===== src/rtl/signed_sar_search.sv =====
// signed_sar_search
//
// Binary-search initiator for a signed comparator responder. It finds a hidden signed
// two's-complement value by presenting guesses on o_guess and narrowing its [lo, hi] window
// from the responder's greater/equal/less verdict. It reports the found value, the number
// of responses consumed, or an error if the responder is inconsistent or answers illegally.
//
// Ports
//   clk            : single clock, rising edge
//   rst_n          : asynchronous active-low reset
//   i_start        : request a new search (sampled only while idle)
//   o_guess        : current probe value B, signed
//   o_guess_valid  : o_guess is presented and awaiting a response
//   i_resp_valid   : responder verdict valid this cycle (ignored unless o_guess_valid)
//   i_a_greater_b  : target > guess
//   i_a_equal_b    : target == guess
//   i_a_less_b     : target < guess
//   o_busy         : search in progress
//   o_done         : one-cycle completion pulse
//   o_result       : found value, held until the next start
//   o_err          : bad response or inconsistent responder, held until the next start
//   o_probes       : responses consumed in the last or current search
//
// All outputs are registered; nothing flows combinationally from inputs to outputs.

module signed_sar_search #(
  parameter int unsigned Bits = 4,
  localparam int unsigned ProbeW = $clog2(Bits + 2)
) (
  input  logic              clk,
  input  logic              rst_n,
  input  logic              i_start,
  output logic [Bits-1:0]   o_guess,
  output logic              o_guess_valid,
  input  logic              i_resp_valid,
  input  logic              i_a_greater_b,
  input  logic              i_a_equal_b,
  input  logic              i_a_less_b,
  output logic              o_busy,
  output logic              o_done,
  output logic [Bits-1:0]   o_result,
  output logic              o_err,
  output logic [ProbeW-1:0] o_probes
);

  // Bounds are one bit wider than the operand so hi+1 / lo-1 at the range edges stay exact.
  localparam logic signed [Bits:0] LoInit = {2'b11, {(Bits - 1){1'b0}}};
  localparam logic signed [Bits:0] HiInit = {2'b00, {(Bits - 1){1'b1}}};
  localparam logic signed [Bits:0] One    = {{Bits{1'b0}}, 1'b1};
  localparam logic [ProbeW-1:0]    ProbeOne = {{(ProbeW - 1){1'b0}}, 1'b1};

  typedef enum logic [1:0] {
    StIdle,
    StCalc,
    StProbe,
    StFin
  } state_e;

  // Verdict encodings as {greater, equal, less}
  localparam logic [2:0] VerdGt = 3'b100;
  localparam logic [2:0] VerdEq = 3'b010;
  localparam logic [2:0] VerdLt = 3'b001;

  state_e r_state;
  state_e w_state_next;

  logic signed [Bits:0] r_lo;
  logic signed [Bits:0] r_hi;
  logic [Bits-1:0]      r_guess;
  logic [Bits-1:0]      r_result;
  logic                 r_err;
  logic [ProbeW-1:0]    r_probes;
  logic                 r_busy;
  logic                 r_guess_valid;
  logic                 r_done;

  logic signed [Bits:0] w_lo_d;
  logic signed [Bits:0] w_hi_d;
  logic [Bits-1:0]      w_guess_d;
  logic [Bits-1:0]      w_result_d;
  logic                 w_err_d;
  logic [ProbeW-1:0]    w_probes_d;
  logic                 w_busy_d;
  logic                 w_guess_valid_d;
  logic                 w_done_d;

  logic signed [Bits:0] w_sum;
  logic [Bits-1:0]      w_mid;
  logic                 w_unused_sum_lsb;
  logic signed [Bits:0] w_guess_ext;
  logic                 w_lo_gt_hi;
  logic [2:0]           w_verdict;
  logic                 w_verdict_step;

  // mid = (lo + hi) >>> 1 truncated to Bits. Bits [Bits:1] of the (Bits+1)-wide sum are that
  // value even when the sum wraps, because wrap-around only disturbs bits above Bits.
  assign w_sum            = r_lo + r_hi;
  assign w_mid            = w_sum[Bits:1];
  assign w_unused_sum_lsb = w_sum[0];

  assign w_guess_ext    = $signed({r_guess[Bits-1], r_guess});
  assign w_lo_gt_hi     = r_lo > r_hi;
  assign w_verdict      = {i_a_greater_b, i_a_equal_b, i_a_less_b};
  assign w_verdict_step = (w_verdict == VerdGt) || (w_verdict == VerdLt);

  // State register
  always_ff @(posedge clk or negedge rst_n) begin
    if (!rst_n) begin
      r_state <= StIdle;
    end else begin
      r_state <= w_state_next;
    end
  end

  // Next-state logic
  always_comb begin
    w_state_next = r_state;
    unique case (r_state)
      StIdle: begin
        if (i_start) begin
          w_state_next = StCalc;
        end
      end
      StCalc: begin
        // An inconsistent responder eventually empties the window.
        w_state_next = w_lo_gt_hi ? StFin : StProbe;
      end
      StProbe: begin
        if (i_resp_valid) begin
          w_state_next = w_verdict_step ? StCalc : StFin;
        end
      end
      StFin: begin
        w_state_next = StIdle;
      end
      default: begin
        w_state_next = StIdle;
      end
    endcase
  end

  // Output and datapath next-state logic
  always_comb begin
    w_lo_d     = r_lo;
    w_hi_d     = r_hi;
    w_guess_d  = r_guess;
    w_result_d = r_result;
    w_err_d    = r_err;
    w_probes_d = r_probes;

    unique case (r_state)
      StIdle: begin
        if (i_start) begin
          w_lo_d     = LoInit;
          w_hi_d     = HiInit;
          w_probes_d = '0;
          w_err_d    = 1'b0;
          w_result_d = '0;
        end
      end
      StCalc: begin
        if (w_lo_gt_hi) begin
          w_err_d = 1'b1;
        end else begin
          w_guess_d = w_mid;
        end
      end
      StProbe: begin
        if (i_resp_valid) begin
          w_probes_d = r_probes + ProbeOne;
          case (w_verdict)
            VerdEq: w_result_d = r_guess;
            VerdGt: w_lo_d     = w_guess_ext + One;
            VerdLt: w_hi_d     = w_guess_ext - One;
            default: begin
              w_err_d    = 1'b1;
              w_result_d = '0;
            end
          endcase
        end
      end
      StFin: begin
      end
      default: begin
      end
    endcase

    // Status flags are registered copies of the upcoming state so they align with it.
    w_busy_d        = (w_state_next != StIdle);
    w_guess_valid_d = (w_state_next == StProbe);
    w_done_d        = (w_state_next == StFin);
  end

  // Datapath and output registers
  always_ff @(posedge clk or negedge rst_n) begin
    if (!rst_n) begin
      r_lo          <= '0;
      r_hi          <= '0;
      r_guess       <= '0;
      r_result      <= '0;
      r_err         <= 1'b0;
      r_probes      <= '0;
      r_busy        <= 1'b0;
      r_guess_valid <= 1'b0;
      r_done        <= 1'b0;
    end else begin
      r_lo          <= w_lo_d;
      r_hi          <= w_hi_d;
      r_guess       <= w_guess_d;
      r_result      <= w_result_d;
      r_err         <= w_err_d;
      r_probes      <= w_probes_d;
      r_busy        <= w_busy_d;
      r_guess_valid <= w_guess_valid_d;
      r_done        <= w_done_d;
    end
  end

  assign o_guess       = r_guess;
  assign o_guess_valid = r_guess_valid;
  assign o_busy        = r_busy;
  assign o_done        = r_done;
  assign o_result      = r_result;
  assign o_err         = r_err;
  assign o_probes      = r_probes;

endmodule

===== config.mk =====
export PLATFORM = ihp-sg13g2
export DESIGN_NAME = signed_sar_search
export DESIGN_NICKNAME = d
export VERILOG_FILES = /design/src/rtl/signed_sar_search.sv
export SDC_FILE = /design/constraint.sdc
export NUM_CORES = 1
export LEC_CHECK = 0
export BUFFER_PORTS_ARGS = -buffer_cell sg13g2_buf_2
export CORE_MARGIN = 20
export CORE_UTILIZATION = 55
export CTS_CLUSTER_SIZE = 7
export DETAILED_ROUTE_END_ITERATION = 7
export GPL_ROUTABILITY_DRIVEN = 0
export PLACE_DENSITY = 0.78
export SYNTH_ARGS = -nofsm -noshare
export SYNTH_HDL_FRONTEND = slang
export SYNTH_SLANG_ARGS = --single-unit

===== constraint.sdc =====
create_clock -name clk -period 2.1 [get_ports clk]
set_input_delay 0.21 -clock clk [delete_from_list [all_inputs] [get_ports clk]]
set_output_delay 0.21 -clock clk [all_outputs]
set_load 0.05 [all_outputs]

==> flow_summary_export.csv <==
group,metric,value,unit
timing,max_slew.worst_pin.slew,466.8,ps
final_layout,drive_above_1_share,14.21,%
routing,drt_pass1_iterations,4,
routing,postRouteAntennaNets,0,
final_layout,final_cells,197,
clock_network,tritoncts,"done",
grt,grt_usage,5.823,%
outcome,status,"completed",
logic_synthesis,yosys-mux-area-fraction,4.035,%
routing,route.detailed.drc,0,
grt,antenna_found_initial,0,
die,die_h,110.0,um
die,initial_utilization,60.32,%
logic_synthesis,synth_warnings,1,
routing,drt-initial-drc-count,114,
final_layout,fin_nets,205,
logic_synthesis,ys_types,27,
logic_synthesis,synth_xor_area_share,7.532,%
timing,fin_skew,8.138,ps
die,nWellTaps,0,
timing,max-slew-margin-rel,81.38,%
place,dp_cells,191,
routing,num_vias,1263,
place,placed_area,2872,um2
timing,setup_tns,0,ps
final_layout,finalInstanceArea,2950,um2
logic_synthesis,yosys.area_share.simple,21.05,%
final_layout,mostFrequentLayoutCells,"27 x dfrbpq_1, 21 x o21ai_1, 21 x buf_2, 17 x nand2_1, 17 x inv_1",
worst_hold_path,hold_path_class,"input pin to register",
final_layout,fillCellCount,232,
logic_synthesis,postSynthCellCount,171,
place,dp_hpwl,3821,um
timing,rsz0062_at_grt,"false",
power,sw_frac_of_total,35.02,%
power,p_switching,0.0006891,W
clock_network,postCtsSetupBuffers,0,
place,port_buffers,21,
setup_path,arrival,1510,ps
die,dieArea,12110,um2
clock_network,htree_levels,2,
setup_path,start_kind,"register",
setup_path,critical_path.max_fanout,7,
timing,drv_fanout,0,
logic_synthesis,synth_comb_area_leader,"simple AND/OR/NAND/NOR gates",
clock_network,cts_resized,0,
setup_path,worstSetupPathType,"register to register",
timing,period_share,68.05,%
power,power_frac_comb,37.9,%
die,fp.coreArea,4473,um2
clock_network,cts_hold_buf,0,
setup_path,worstPathRequired,2180,ps
grt,grt_pass1_vias,1198,
clock_network,cts_root_buf,"buf_4",
grt,grt-ovfl-total,0,
logic_synthesis,synth-seq-area-share,49.03,%
timing,final.min_clock_period,1429,ps
power,p_int,0.001278,W
routing,wl,4995,um
clock_network,numCtsBuffers,5,
clock_network,clk_pin_slew,50,ps
die,fp.dieW,110.0,um
clock_network,cts.sinks,27,
logic_synthesis,synth_compound_area_share,13.18,%
logic_synthesis,avgSynthCellArea,15.78,um2
die,ioPinCount,22,
final_layout,diodes,0,
logic_synthesis,synth_fp_nets,178,
routing,viasPerCell,6.411,
die,core.rowCount,17,
power,power_density,666.9,nW/um2
logic_synthesis,synth_area,2698,um2
power,p_leak,107.9,nW
clock_network,worstSkewPairLatency,200,ps
final_layout,postLayoutCoreUtil,65.96,%
final_layout,area_growth,9.348,%
timing,max_freq,699.7,MHz
timing,setup_viol_count_final,0,
final_layout,layout_commonest_cell,"dfrbpq_1",
grt,grt_max_degree,9,
run,drv_cap,0,
power,power,0.001968,W
power,p_seq_share,52.2,%
routing,wire_per_inst,25.36,um
power,clockPowerShare,9.9,%
power,ir_worst_vdd,7.903,mV
clock_network,clk_path_buf_depth,2,
grt,grt_pass1_wl,7891,um
setup_path,critPathCaptureType,"register",
logic_synthesis,ys_seq_elements,27,
timing,finalHoldViolCount,0,
timing,slew_viol_final,0,
metal layers:
layer	wire length, um	vias to the layer above	track usage (%)	share of wire [%]
Metal3	2135	32	8.774	43
Metal1	-	644	-	-
Metal4	138	0	0	2.8
Metal5	0	-	0	0
Metal2	2722	587	15.36	54
worst max-delay path, cell delays in order, from the launching register on:
cell	delay [ps]
dfrbpq_1	230
nand2b_1	160
a21oi_1	150
nand4_1	410
nand2_1	170
mux2_1	190
state kept, by name, indices dropped and copies added (netlist names), 2 cells and up:
| name | count |
|---|---|
| o_result | 4 |
| o_probes | 3 |
| o_guess | 4 |
| r_hi | 5 |
| r_state | 2 |
| r_lo | 5 |
synthesized netlist by cell type:
| master | number | share of area [%] |
|---|---|---|
| mux2_1 | 6 | 4.0 |
| nand4_1 | 2 | 0.81 |
| or2_1 | 3 | 1.0 |
| nor2_2 | 1 | 0.40 |
| a21o_1 | 3 | 1.4 |
| buf_4 | 1 | 0.54 |
| nor2_1 | 11 | 3.0 |
| o21ai_1 | 21 | 7.1 |
| a21oi_1 | 8 | 2.7 |
| a221oi_1 | 3 | 1.6 |
| and2_1 | 2 | 0.67 |
| nor3_1 | 5 | 1.7 |
| buf_1 | 4 | 1.1 |
| inv_1 | 16 | 3.2 |
| nor2b_1 | 6 | 2.0 |
| buf_2 | 1 | 0.34 |
| nand3_1 | 9 | 3.0 |
| and3_1 | 1 | 0.47 |
| nand2b_1 | 6 | 2.0 |
| xor2_1 | 5 | 2.7 |
| and4_1 | 1 | 0.54 |
| a22oi_1 | 1 | 0.40 |
| nand2_1 | 17 | 4.6 |
| nor4_1 | 1 | 0.40 |
| xnor2_1 | 9 | 4.8 |
| nor2b_2 | 1 | 0.47 |
| dfrbpq_1 | 27 | 49 |
cell type report:
type | instances | area [um2] | area share (%)
Timing Repair Buffer | 26 | 226.8 | 7.688
Clock inverter | 1 | 5.443 | 0.1845
Multi-Input combinational cell | 122 | 1236 | 41.88
Sequential cell | 27 | 1323 | 44.83
Clock buffer | 5 | 72.58 | 2.460
Inverter | 16 | 87.09 | 2.952
power by group through the flow:
stage | sequential [W] | combinational, W | clock (W)
global route | 0.00104 | 0.000815 | 0.000214
finish | 0.00103 | 0.000746 | 0.000195
CTS | 0.00103 | 0.000746 | 0.000199
global placement | 0.00103 | 0.000724 | 0
floorplan | 0.00115 | 0.000427 | 0
detailed placement | 0.00103 | 0.000743 | 0
per-stage QoR:
stage	hold slack (ps)	setup WS, ps
after floorplan	274.8	1038
after global placement	274.7	728.7
after detailed placement	276.1	699.9
after CTS	211.8	684.8
after global routing	228.8	560.7
final	217.8	670.9
cells by family (layout without fill, tap and decap cells):
| logic type | Yosys count | in the layout |
|---|---|---|
| xor gates and xnor gates | 14 | 14 |
| buffers and inverters | 22 | 48 |
| and+or+nand+nor | 66 | 66 |
| AOI/OAI and AO/OA | 36 | 36 |
| DFF | 27 | 27 |
| muxes | 6 | 6 |
worst paths after layout:
kind / end / slack (ps) / start / cells past startpoint
hold reg to reg: o_err$_DFFE_PN0P_ / 280 / o_err$_DFFE_PN0P_ / 2
setup / recovery: r_hi[0]$_DFFE_PN0P_ / 670 / r_state[1]$_DFF_PN0_ / 5
max in group asynchronous: r_hi[0]$_DFFE_PN0P_ / 1540 / rst_n / 2
setup reg to reg: r_hi[0]$_DFFE_PN0P_ / 670 / r_state[1]$_DFF_PN0_ / 5
min in group asynchronous: o_done$_DFF_PN0_ / 250 / rst_n / 1
hold / removal: o_result[3]$_DFFE_PN0P_ / 220 / i_resp_valid / 3
No activity file was read; power rests on OpenSTA's default activity.
